$ cat src/rtl/stack_drain_pkg.sv
// Shared types and constants for the stack drain reader.
package stack_drain_pkg;

  typedef enum logic [1:0] {
    IDLE,
    DRAIN,
    FLUSH
  } drain_state_t;

  localparam int SKID_DEPTH = 2;

endpackage

$ cat src/rtl/stack_drain_if.sv
// Valid/ready output stream of the stack drain reader.
interface stack_drain_if #(
  parameter int bW = 8
);
  logic [bW-1:0] outData;
  logic          outValid;
  logic          outReady;

  modport master (output outData, output outValid, input outReady);
  modport slave  (input outData, input outValid, output outReady);
endinterface

$ cat src/rtl/stack_drain_skid_buf2.sv
// Two-entry FIFO-ordered skid buffer; head entry drives the output stream.
module skid_buf2 #(
  parameter int bW = 8
) (
  input  logic          clk,
  input  logic          rst,
  input  logic [bW-1:0] inData,
  input  logic          inValid,
  output logic [bW-1:0] outData,
  output logic          outValid,
  input  logic          outReady,
  output logic [1:0]    occ
);

  logic [bW-1:0] d0_q, d1_q;
  logic [1:0]    occ_q;
  logic          enq, deq;
  logic [1:0]    wslot;

  assign deq   = (occ_q != 2'd0) && outReady;
  assign enq   = inValid && ((occ_q != 2'd2) || deq);
  // A write lands behind whatever survives this cycle's dequeue
  assign wslot = occ_q - {1'b0, deq};

  always_ff @(posedge clk or posedge rst) begin
    if (rst) begin
      d0_q  <= '0;
      d1_q  <= '0;
      occ_q <= 2'd0;
    end else begin
      if (deq) d0_q <= d1_q;
      if (enq) begin
        if (wslot == 2'd0) d0_q <= inData;
        else               d1_q <= inData;
      end
      occ_q <= occ_q + {1'b0, enq} - {1'b0, deq};
    end
  end

  assign outData  = d0_q;
  assign outValid = (occ_q != 2'd0);
  assign occ      = occ_q;

endmodule

$ cat src/rtl/stack_drain.sv
// Pops up to len entries from a lifo and streams them out top first through a skid buffer.
// Optional pop counter port is enabled by defining STACK_DRAIN_CNT_EN.
module stack_drain
  import stack_drain_pkg::*;
#(
  parameter  int bW = 8,
  parameter  int eC = 16,
  localparam int cW = $clog2(eC + 1)
) (
  input  logic          clk,
  input  logic          rst,
  input  logic          start,
  input  logic [cW-1:0] len,
  output logic          busy,
  output logic          done,
  output logic          pop,
  input  logic [bW-1:0] popData,
  input  logic          empty,
  stack_drain_if.master strm
`ifdef STACK_DRAIN_CNT_EN
  ,
  output logic [cW-1:0] count
`endif
);

  drain_state_t  state_q, state_d;
  logic [cW-1:0] rem_q;
  logic [1:0]    occ;
  logic [bW-1:0] buf_data;
  logic          buf_valid;

  always_ff @(posedge clk or posedge rst) begin
    if (rst) state_q <= IDLE;
    else     state_q <= state_d;
  end

  // pop is built only from registered terms and empty, so outReady never reaches it
  always_comb begin
    state_d = state_q;
    done    = 1'b0;
    busy    = (state_q != IDLE);
    pop     = (state_q == DRAIN) && !empty && (rem_q != '0) && (occ < 2'(SKID_DEPTH));
    case (state_q)
      IDLE:  if (start) state_d = (len == '0) ? FLUSH : DRAIN;
      DRAIN: if ((rem_q == '0) || empty || (pop && (rem_q == cW'(1)))) state_d = FLUSH;
      FLUSH: if (occ == 2'd0) begin
        state_d = IDLE;
        done    = 1'b1;
      end
      default: state_d = IDLE;
    endcase
  end

  always_ff @(posedge clk or posedge rst) begin
    if (rst)                          rem_q <= '0;
    else if ((state_q == IDLE) && start) rem_q <= len;
    else if (pop)                     rem_q <= rem_q - cW'(1);
  end

`ifdef STACK_DRAIN_CNT_EN
  logic [cW-1:0] count_q;

  always_ff @(posedge clk or posedge rst) begin
    if (rst)                          count_q <= '0;
    else if ((state_q == IDLE) && start) count_q <= '0;
    else if (pop)                     count_q <= count_q + cW'(1);
  end

  assign count = count_q;
`endif

  skid_buf2 #(.bW(bW)) u_skid (
    .clk      (clk),
    .rst      (rst),
    .inData   (popData),
    .inValid  (pop),
    .outData  (buf_data),
    .outValid (buf_valid),
    .outReady (strm.outReady),
    .occ      (occ)
  );

  assign strm.outData  = buf_data;
  assign strm.outValid = buf_valid;

endmodule

$ cat src/flat_wrapper.sv
// flat-port wrapper written by rule: the top's interface ports become plain ports
module stack_drain_flat import stack_drain_pkg::*;
#(
  parameter  int bW = 8,
  parameter  int eC = 16,
  localparam int cW = $clog2(eC + 1)
)
  (clk, rst, start, len, busy, done, pop, popData, empty, strm_outData, strm_outValid, strm_outReady);
  stack_drain_if #(.bW(bW)) strm_i ();
  input  logic clk;
  input  logic rst;
  input  logic start;
  input  logic [cW-1:0] len;
  output logic busy;
  output logic done;
  output logic pop;
  input  logic [bW-1:0] popData;
  input  logic empty;
  output wire logic [$bits(strm_i.outData)-1:0] strm_outData;
  output wire logic [$bits(strm_i.outValid)-1:0] strm_outValid;
  input wire logic [$bits(strm_i.outReady)-1:0] strm_outReady;
  assign strm_outData = strm_i.outData;
  assign strm_outValid = strm_i.outValid;
  assign strm_i.outReady = strm_outReady;
  stack_drain #(.bW(bW), .eC(eC)) u_core (.clk(clk), .rst(rst), .start(start), .len(len), .busy(busy), .done(done), .pop(pop), .popData(popData), .empty(empty), .strm(strm_i));
endmodule
$ cat config.mk
export PLATFORM = ihp-sg13g2
export DESIGN_NAME = stack_drain_flat
export DESIGN_NICKNAME = d
export VERILOG_FILES = /design/src/rtl/stack_drain_pkg.sv /design/src/rtl/stack_drain_if.sv /design/src/rtl/stack_drain_skid_buf2.sv /design/src/rtl/stack_drain.sv /design/src/flat_wrapper.sv
export SDC_FILE = /design/constraint.sdc
export NUM_CORES = 1
export LEC_CHECK = 0
export BUFFER_PORTS_ARGS = -buffer_cell sg13g2_buf_2
export CORE_AREA = 18 18 82 85
export CTS_CLUSTER_SIZE = 6
export DETAILED_ROUTE_END_ITERATION = 8
export DIE_AREA = 0 0 100 103
export GPL_ROUTABILITY_DRIVEN = 0
export PLACE_DENSITY = 0.92
export SLEW_MARGIN = 25
export SYNTH_ARGS = -nofsm -noshare
export SYNTH_HDL_FRONTEND = slang
export SYNTH_SLANG_ARGS = --single-unit
$ cat constraint.sdc
create_clock -name clk -period 2.2 [get_ports clk]
set_clock_uncertainty 0.1 [all_clocks]
set_input_delay 0 -clock clk [delete_from_list [all_inputs] [get_ports clk]]
set_output_delay 0 -clock clk [all_outputs]
set_load 0.01 [all_outputs]
==> out/metrics.cfg, run 1 <==
[outcome]
outcome = finished clean

[final_layout]
area_growth_pct = 27.7
antenna_cells = 0
finalNetCount = 183
layout.cells.non_filler = 166
drive_gt1_share_pct = 24.7
layout_commonest_cell = buf_2
nFillCells = 187
final_cell_mix = buf_2 (34), mux2_1 (30), dfrbpq_1 (25), dlygate4sd3_1 (17), inv_1 (11)

[timing]
fmax_ghz = 0.721
tightest_slew_ns = 0.358
maxSlewHeadroom_pct = 85.7
post-route-period-util_pct = 63.0
worst_slack_ns = 0.814
finalCriticalPeriod_ns = 1.39
fanout_violations = 0
setup_tns_ns = 0
grt_setup_unrepaired = no
maxSlewViolCount = 0
setup_violations = 0
hold_viol = 0

[route]
vias_per_cell = 5.83
drt-total-wl_um = 4060
routedWlPerCell_um = 24.5
via_count = 968
first_pass_iters = 4
drt_iter0_drc = 52
ant_nets = 0
drc_errors = 0

[grt]
grt_max_degree = 9
grt.busiest_layer = Metal2
use_metal2_pct = 14.8
first_global_vias = 1062
grt.overflow.total = 0
antenna_found_initial = 0
grt_util_metal3_pct = 9.54
grt_pass1_wl_um = 6670
track_usage_pct = 5.97
grtUsagemetal4_pct = 0

[logic_synthesis]
synth_seq_cells = 25
syn_area_per_cell_sq_um = 20.7
synth_comb_area_leader = multiplexers
synthMuxAreaShare_pct = 24.1
yosysWarnings = 1
synth-simple-area-share_pct = 14.6
synth_nets = 127
syn-cell-area_sq_mm = 0.00226
synth_seq_area_share_pct = 54.3
yosysUniqueCellTypes = 25
synth_compound_area_share_pct = 4.74
synth_xor_xnor_area_share_pct = 0
synthCells = 109

[place]
dp_cells = 141
place_hpwl_um = 3040
port_buffers = 29
dp_slack_ns = 0.837

[setup_path]
path_cells = nor3_1, and2_2, nor4_2, buf_1, mux2_1
crit_family = simple AND/OR/NAND/NOR gates
critPathSlowestCell = nor3_1
path_buf_inv = 1
crit_path_max_fanout = 8
reg2regPathDepth = 5
cp.depth = 5
end_kind = register
slowest_delay_ns = 0.30
required_ns = 2.19
critPathKind = reg -> reg
worst_ep_arrival_time_ns = 1.38
crit_path_start_kind = register

[floorplan]
rows = 17
io_pins = 30
initial_utilization_pct = 55.4
tapCellCount = 0
die-area_sq_mm = 0.0103
core_sq_mm = 0.00407
fp.dieW_um = 100
die_h_um = 103

[hold_path]
worstHoldPathCells = 1
hold_path.class = reg -> reg

[cts]
clkTransAtPathRegs_ns = 0.07
postCtsSetupBuffers = 0
cts_resized = 0
htreeDepth = 2
cts.sinks = 25
clockBufferDepth = 2
clock_latency_ns = 0.20
cts_tree = done
numCtsBuffers = 5
cts_hold_buf = 17
cts_root_buf = buf_2

[power_and_ir_drop]
powerDensity_mw_per_mm2 = 580
p_leak_uw = 0.0929
ir_worst_vdd_v = 0.00553

[job]
drv_cap = 0

[registers in the layout, indices dropped and copies added (netlist names)]
register and count:
u_core.rem_q 5, u_core.u_skid.occ 2, u_core.state_q 2, u_core.u_skid.d1_q 8, u_core.u_skid.outData 8
[area by class of cell]
| cell class | instances | area, sq um | area share (%) |
|---|---|---|---|
| timing repair buffer | 50 | 570 | 19.8 |
| sequential | 25 | 1220 | 42.5 |
| inverter | 8 | 43.5 | 1.51 |
| multi-input combinational | 75 | 980 | 34.0 |
| clock inverter | 3 | 16.3 | 0.567 |
| clock buffer | 5 | 45.4 | 1.58 |
[cell usage after synthesis]
cell      count  area share [%]
a21o_1        1            0.56
a21oi_1       3             1.2
a22oi_1       2            0.96
and2_2        1            0.48
and3_1        1            0.56
buf_1         1            0.32
dfrbpq_1     25              54
inv_1         8             1.9
mux2_1       30              24
nand2_1       6             1.9
nand2_2       1            0.48
nand2b_1      1            0.40
nand3_1       2            0.80
nand4_1       4             1.9
nor2_1        7             2.3
nor2_2        1            0.48
nor2b_1       2            0.80
nor2b_2       1            0.56
nor3_1        2            0.80
nor3_2        1            0.72
nor4_1        1            0.48
nor4_2        1            0.97
o21ai_1       5             2.0
or2_1         1            0.40
or2_2         1            0.48
[through the flow]
step / hold WS [ns] / utilization, % / area, sq um / total power [uW]
after floorplan: -0.00443 / - / 2260 / 1350
after global placement: 0.0699 / 62.4 / 2540 / 1490
after detailed placement: 0.0799 / 62.4 / 2540 / 1520
after CTS: 0.223 / 70.7 / 2880 / 1680
after global routing: 0.234 / 70.7 / 2880 / 1760
final: 0.230 / 70.7 / 2880 / 1670
[routing by layer]
layer	vias up	wire length (um)
Metal1	517	-
Metal3	18	1820
Metal5	-	0
Metal4	0	69
Metal2	433	2170
[logic make-up (layout without fill, tap and decap cells)]
group / after synthesis / after routing
simple gates: 34 / 34
flops: 25 / 25
compound gates: 11 / 11
buf+inv: 9 / 66
mux: 30 / 30
[worst reg2reg max path, delay by kind of cell, from the launching register on]
family | cells | stage delay (ns)
flip-flops | 1 | 0.22
AND/OR/NAND/NOR | 3 | 0.57
multiplexers | 1 | 0.18
buffers and inverters | 1 | 0.20
[power breakdown]
part / switching (uW) / internal [uW]
registers: 85.6 / 900
clock network: 93.8 / 49.8
logic: 230 / 312
[worst paths after layout]
kind / startpoint / end / slack (ns)
setup / recovery: u_core.rem_q[2] / u_core.u_skid.d1_q[6] / 0.81
hold / removal: u_core.state_q[0] / u_core.state_q[1] / 0.23
setup reg to reg: u_core.rem_q[2] / u_core.u_skid.d1_q[6] / 0.81
hold reg to reg: u_core.state_q[0] / u_core.state_q[1] / 0.23
max in group asynchronous: rst / u_core.u_skid.d1_q[6] / 1.14
min in group asynchronous: rst / u_core.u_skid.outData[6] / 0.32
No activity file was read; power rests on OpenSTA's default activity.
==> inputs of run 2 (changes only) <==
--- a/config.mk
+++ b/config.mk
@@ -6,12 +6,12 @@
 export NUM_CORES = 1
 export LEC_CHECK = 0
 export BUFFER_PORTS_ARGS = -buffer_cell sg13g2_buf_2
-export CORE_AREA = 18 18 82 85
+export CORE_AREA = 18 18 88 91
 export CTS_CLUSTER_SIZE = 6
 export DETAILED_ROUTE_END_ITERATION = 8
-export DIE_AREA = 0 0 100 103
+export DIE_AREA = 0 0 106 109
 export GPL_ROUTABILITY_DRIVEN = 0
-export PLACE_DENSITY = 0.92
+export PLACE_DENSITY = 0.83
 export SLEW_MARGIN = 25
 export SYNTH_ARGS = -nofsm -noshare
 export SYNTH_HDL_FRONTEND = slang
==> constraint.sdc (replaced) <==
create_clock -name clk -period 1.13 [get_ports clk]
set_clock_uncertainty 0.1 [all_clocks]
set_input_delay 0 -clock clk [delete_from_list [all_inputs] [get_ports clk]]
set_output_delay 0 -clock clk [all_outputs]
set_load 0.01 [all_outputs]
==> run 2 against run 1 <==
Against the previous run: utilization is 9.6 points lower; largest power group unchanged; via count is 8.0% higher; largest cell class unchanged; final area is 6.1% higher; cell count is 9.0% higher.
==> out/metrics.cfg, run 2 (synthesized netlist as in run 1, its figures left out) <==
[outcome]
outcome = finished clean

[final_layout]
area_growth_pct = 35.5
finalNetCount = 198  ; +8.2%
final_cell_mix = buf_2 (31), mux2_1 (30), dfrbpq_1 (19), dlygate4sd3_1 (16), buf_1 (16)
layout_commonest_cell = buf_2
antenna_cells = 0  ; unchanged
fin_util_pct = 61.1  ; -9.6 points
drive_gt1_share_pct = 29.3  ; +4.6 points

[setup_path]
path_cells = nor2b_2, buf_2, nand4_1, mux2_1, mux2_1
crit_path_max_fanout = 4  ; -4
critPathKind = reg -> reg
slowest_delay_ns = 0.19  ; -0.11 ns
critPathSlowestCell = dfrbpq_2
crit_family = simple AND/OR/NAND/NOR gates
worst_ep_arrival_time_ns = 1.08  ; -0.30 ns
required_ns = 1.11  ; -1.08 ns
cpMostUsedCell = mux2_1
end_kind = register
path_buf_inv = 1  ; unchanged
crit_path_start_kind = register

[hold_path]
hold_path.class = in -> async

[cts]
clock_latency_ns = 0.19  ; about the same
clkTransAtPathRegs_ns = 0.05  ; -0.02 ns
cts.sinks = 25  ; unchanged
htreeDepth = 2  ; unchanged
cts_root_buf = buf_4
cts_tree = done
numCtsBuffers = 5  ; unchanged
clockBufferDepth = 2  ; unchanged

[place]
dp_slack_ns = -0.00711  ; -0.844 ns
port_buffers = 29  ; unchanged
place_hpwl_um = 3260  ; +7.2%

[route]
drt_iter0_drc = 53  ; +1.9%
drc_errors = 0  ; unchanged
first_pass_iters = 4  ; unchanged
vias_per_cell = 5.77  ; -0.99%
routedWlPerCell_um = 24.2  ; -1.1%
drt-total-wl_um = 4380  ; +7.9%
ant_nets = 0  ; unchanged
via_count = 1045  ; +8.0%

[grt]
track_usage_pct = 5.55  ; -0.42 points
grt_pass1_wl_um = 7080  ; +6.1%
grt.overflow.total = 0  ; unchanged
antenna_found_initial = 0  ; unchanged
grt_max_degree = 9  ; unchanged
first_global_vias = 1119  ; +5.4%

[power_and_ir_drop]
powerDensity_mw_per_mm2 = 1140  ; +97%
ir_worst_vdd_v = 0.00449  ; -19%
p_leak_uw = 0.142  ; +53%
power_uw = 3490  ; +110%

[timing]
worst_slack_ns = 0.0337  ; -0.780 ns
hold_viol = 0  ; unchanged
fanout_violations = 0  ; unchanged
setup_violations = 0  ; unchanged
holdWs_ns = 0.0302  ; -0.200 ns
post-route-period-util_pct = 97.0  ; +34 points
finalCriticalPeriod_ns = 1.10  ; -0.290 ns
fmax_ghz = 0.912  ; +26%
maxSlewHeadroom_pct = 91.4  ; +5.7 points
tightest_slew_ns = 0.215  ; -0.143 ns
maxSlewViolCount = 0  ; unchanged

[floorplan]
rows = 19  ; +2
die-area_sq_mm = 0.0116  ; +12%
io_pins = 30  ; unchanged
core_sq_mm = 0.00500  ; +23%
initial_utilization_pct = 45.1  ; -10 points
tapCellCount = 0  ; unchanged
die_h_um = 109  ; +5.8%
fp.dieW_um = 106  ; +6.0%

[job]
drv_cap = 0  ; unchanged

[run 2: cell count changes in the layout (fill, tap and decap cells not counted), moves of 3 or more]
cell / change
buf_4: +6
buf_2: -3
dfrbpq_2: +6
dfrbpq_1: -6
buf_1: +12
[run 2: cell type report]
cell class,instances,area (sq um)
Clock inverter,3,16.3
Timing Repair Buffer,65,697
Fill cell,261,1940
Clock buffer,5,72.6
Multi-Input combinational cell,75,991
Sequential cell,25,1240
Inverter,8,43.5
[run 2: final timing paths]
| path | end | depth (start not counted) | slack [ns] | startpoint |
|---|---|---|---|---|
| worst max-delay path | u_core.rem_q[3] | 5 | 0.03 | u_core.state_q[0] |
| worst min-delay path | u_core.u_skid.outData[2] | 2 | 0.03 | rst |
| worst max register to register | u_core.rem_q[3] | 5 | 0.03 | u_core.state_q[0] |
| worst min register to register | u_core.u_skid.d1_q[4] | 1 | 0.22 | u_core.u_skid.d1_q[4] |
| max in group asynchronous | u_core.u_skid.d1_q[5] | 3 | 0.62 | rst |
| min in group clk | u_core.u_skid.occ[1] | 6 | 0.08 | empty |
[run 2: where the power goes]
part / internal (uW) / switching (uW)
logic: 682 / 500
registers: 1780 / 163
clock network: 171 / 188
[run 2: metrics by stage]
stage / cells / TNS, ns / instance area [sq um]
floorplan: 109 / -1.05 / 2260
global placement: 150 / 0 / 2630
detailed placement: 150 / -0.0318 / 2630
CTS: 175 / 0 / 2990
global route: 181 / -0.00305 / 3060
finish: 181 / 0 / 3060
[run 2: what timing repair did]
| item | 4_1_cts | 5_1_grt |
|---|---|---|
| hold buffers | 16 | 0 |
| endpoints found under the setup margin | 12 | 11 |
| resized for setup | 1 | 7 |
| pin swaps | 1 | 3 |
| setup buffers | 1 | 6 |
| endpoints found under the hold margin | 25 | 0 |
[run 2: metal layers]
metal,up-vias,global-route usage [%],routed length [um]
Metal5,-,0,0
Metal4,0,0,68
Metal1,551,-,-
Metal2,476,14.1,2460
Metal3,18,8.62,1860
==> inputs of run 3 (changes only) <==
--- a/config.mk
+++ b/config.mk
@@ -11,6 +11,7 @@
 export DETAILED_ROUTE_END_ITERATION = 8
 export DIE_AREA = 0 0 106 109
 export GPL_ROUTABILITY_DRIVEN = 0
+export GPL_TIMING_DRIVEN = 0
 export PLACE_DENSITY = 0.83
 export SLEW_MARGIN = 25
 export SYNTH_ARGS = -nofsm -noshare
==> run 3 against run 2 <==
Against the previous run: final area rose by 1.2%; die area did not move; critical path depth rose by 1; global-route usage barely moved; cell count fell by 1.1%; setup slack got worse by 0.030 ns; clock power rose by 3%; fmax fell by 2.7%; wire length rose by 1.6%; critical path type unchanged; critical endpoint is now u_core.u_skid.outData[6]; largest power group unchanged.
==> out/metrics.cfg, run 3 (synthesized netlist as in run 1, its figures left out) <==
[route]
first_pass_iters = 4  ; unchanged
routedWlPerCell_um = 24.9  ; +2.8%
drt-total-wl_um = 4450  ; +1.6%
via_count = 1044  ; -0.096%
ant_nets = 0  ; unchanged
vias_per_cell = 5.83  ; +1.0%
wl_metal4_um = 63  ; -7.4%
drc_errors = 0  ; unchanged
wirelength_metal2_um = 2530  ; +3.0%
drt_iter0_drc = 57  ; +7.5%
dr_wl_metal3_um = 1860  ; +0.16%

[power_and_ir_drop]
p_leak_uw = 0.144  ; +1.6%
ir_worst_vdd_v = 0.00747  ; +66%
powerDensity_mw_per_mm2 = 1150  ; +0.69%
power_uw = 3550  ; +1.9%

[cts]
htreeDepth = 2  ; unchanged
clock_latency_ns = 0.19  ; about the same
numCtsBuffers = 5  ; unchanged
cts_root_buf = buf_4
cts_tree = done
clkTransAtPathRegs_ns = 0.05  ; about the same
cts.sinks = 25  ; unchanged
clockBufferDepth = 2  ; unchanged

[timing]
holdWs_ns = 0.0490  ; +0.0188 ns
grt_setup_unrepaired = yes
maxSlewViolCount = 0  ; unchanged
maxSlewHeadroom_pct = 90.4  ; -0.98 points
post-route-period-util_pct = 99.7  ; +2.7 points
finalCriticalPeriod_ns = 1.13  ; +0.0304 ns
tightest_slew_ns = 0.240  ; +0.0247 ns
setup_violations = 0  ; unchanged
fmax_ghz = 0.888  ; -2.7%
fanout_violations = 0  ; unchanged
hold_viol = 0  ; unchanged

[floorplan]
die-area_sq_mm = 0.0116  ; unchanged
fp.dieW_um = 106  ; unchanged
die_h_um = 109  ; unchanged
tapCellCount = 0  ; unchanged
rows = 19  ; unchanged
io_pins = 30  ; unchanged
core_sq_mm = 0.00500  ; unchanged
initial_utilization_pct = 45.1  ; unchanged

[job]
drv_cap = 0  ; unchanged

[setup_path]
end_kind = register
required_ns = 1.11  ; about the same
worst_ep_arrival_time_ns = 1.11  ; +0.03 ns
slowest_delay_ns = 0.20  ; about the same
crit_path_start_kind = register
crit_path_max_fanout = 8  ; +4
path_cells = nor2b_2, nand2_2, buf_2, nor3_2, buf_8, mux2_1
r2r_end = u_core.u_skid.outData[6]
path_buf_inv = 2  ; +1
reg2regPathDepth = 6  ; +1
r2r_start = u_core.state_q[0]
critPathSlowestCell = dfrbpq_2
crit_family = simple AND/OR/NAND/NOR gates
critPathKind = reg -> reg
ff2ff_setup_slack_ns = 0.003  ; -0.03 ns

[grt]
antenna_found_initial = 0  ; unchanged
track_usage_pct = 5.53  ; -0.027 points
grt_pass1_wl_um = 7190  ; +1.5%
grt_max_degree = 9  ; unchanged
first_global_vias = 1127  ; +0.71%
grt.overflow.total = 0  ; unchanged

[place]
place_hpwl_um = 3180  ; -2.2%
dp_cells = 143  ; -4.7%
port_buffers = 29  ; unchanged

[final_layout]
finalNetCount = 196  ; -1.0%
final_cell_mix = buf_2 (31), mux2_1 (30), dfrbpq_1 (18), dlygate4sd3_1 (16), buf_1 (12)
drive_gt1_share_pct = 32.4  ; +3.1 points
antenna_cells = 0  ; unchanged
layout_commonest_cell = buf_2
area_growth_pct = 37.1
layout.cells.non_filler = 179  ; -1.1%

[hold_path]
hold_path.class = in -> async

[outcome]
outcome = finished clean

==> run 3: changes by cell type in the layout (fill, tap and decap cells not counted), sizes merged <==
cell	before	now
buf	54	52
==> run 3: metal layers <==
metal | vias to the layer above | track usage [%] | part of all wire [%]
Metal1 | 545 | - | -
Metal2 | 489 | 14.6 | 57
Metal3 | 10 | 8.17 | 42
Metal4 | 0 | 0 | 1.4
Metal5 | - | 0 | 0
==> run 3: metrics by stage <==
step | TNS (ns) | setup slack (ns) | utilization [%] | cell area [sq um]
floorplan | -1.05 | -0.120 | - | 2260
global placement | -4.06 | -0.316 | 50.4 | 2520
detailed placement | -3.65 | -0.266 | 51.1 | 2560
CTS | 0 | 0.00783 | 60.6 | 3030
global route | -0.802 | -0.0602 | 61.9 | 3090
finish | 0 | 0.00339 | 61.9 | 3090
==> run 3: worst max path at each step <==
| stage | start | to | slack (ns) | cells past startpoint |
|---|---|---|---|---|
| detailed placement | u_core.state_q[0] | u_core.u_skid.d1_q[1] | -0.27 | 5 |
| finish | u_core.state_q[0] | u_core.u_skid.outData[6] | 0.003 | 6 |
| global route | u_core.state_q[0] | u_core.u_skid.d1_q[2] | -0.06 | 5 |
| CTS | u_core.state_q[0] | u_core.rem_q[3] | 0.008 | 5 |
| global placement | u_core.state_q[0] | u_core.u_skid.d1_q[2] | -0.32 | 4 |
| floorplan | u_core.state_q[0] | u_core.u_skid.d1_q[0] | -0.12 | 4 |
==> run 3: cell type report <==
class	count	area, sq um
timing repair buffer	62	717
fill	247	1910
sequential	25	1240
clock buffer	5	72.6
buffer	1	7.26
multi-input combinational	75	998
clock inverter	3	16.3
inverter	8	43.5
==> run 3: timing repair <==
| action | in CTS | in global routing |
|---|---|---|
| resized for setup | 7 | 10 |
| setup buffers | 8 | 4 |
| gates cloned | 0 | 0 |
| pin swaps | 5 | 4 |
| hold endpoints to repair | 25 | 0 |
| hold buffers | 16 | 0 |
| setup endpoints to repair | 16 | 19 |
==> run 3: worst min-delay path, delay by kind of cell <==
kind	cells	cell delay, ns
buffers and inverters	3	0.22
==> run 3: power breakdown <==
| part | switching, uW | total, uW | internal (uW) |
|---|---|---|---|
| combinational | 500 | 1220 | 724 |
| clock | 198 | 369 | 172 |
| sequential | 172 | 1960 | 1790 |
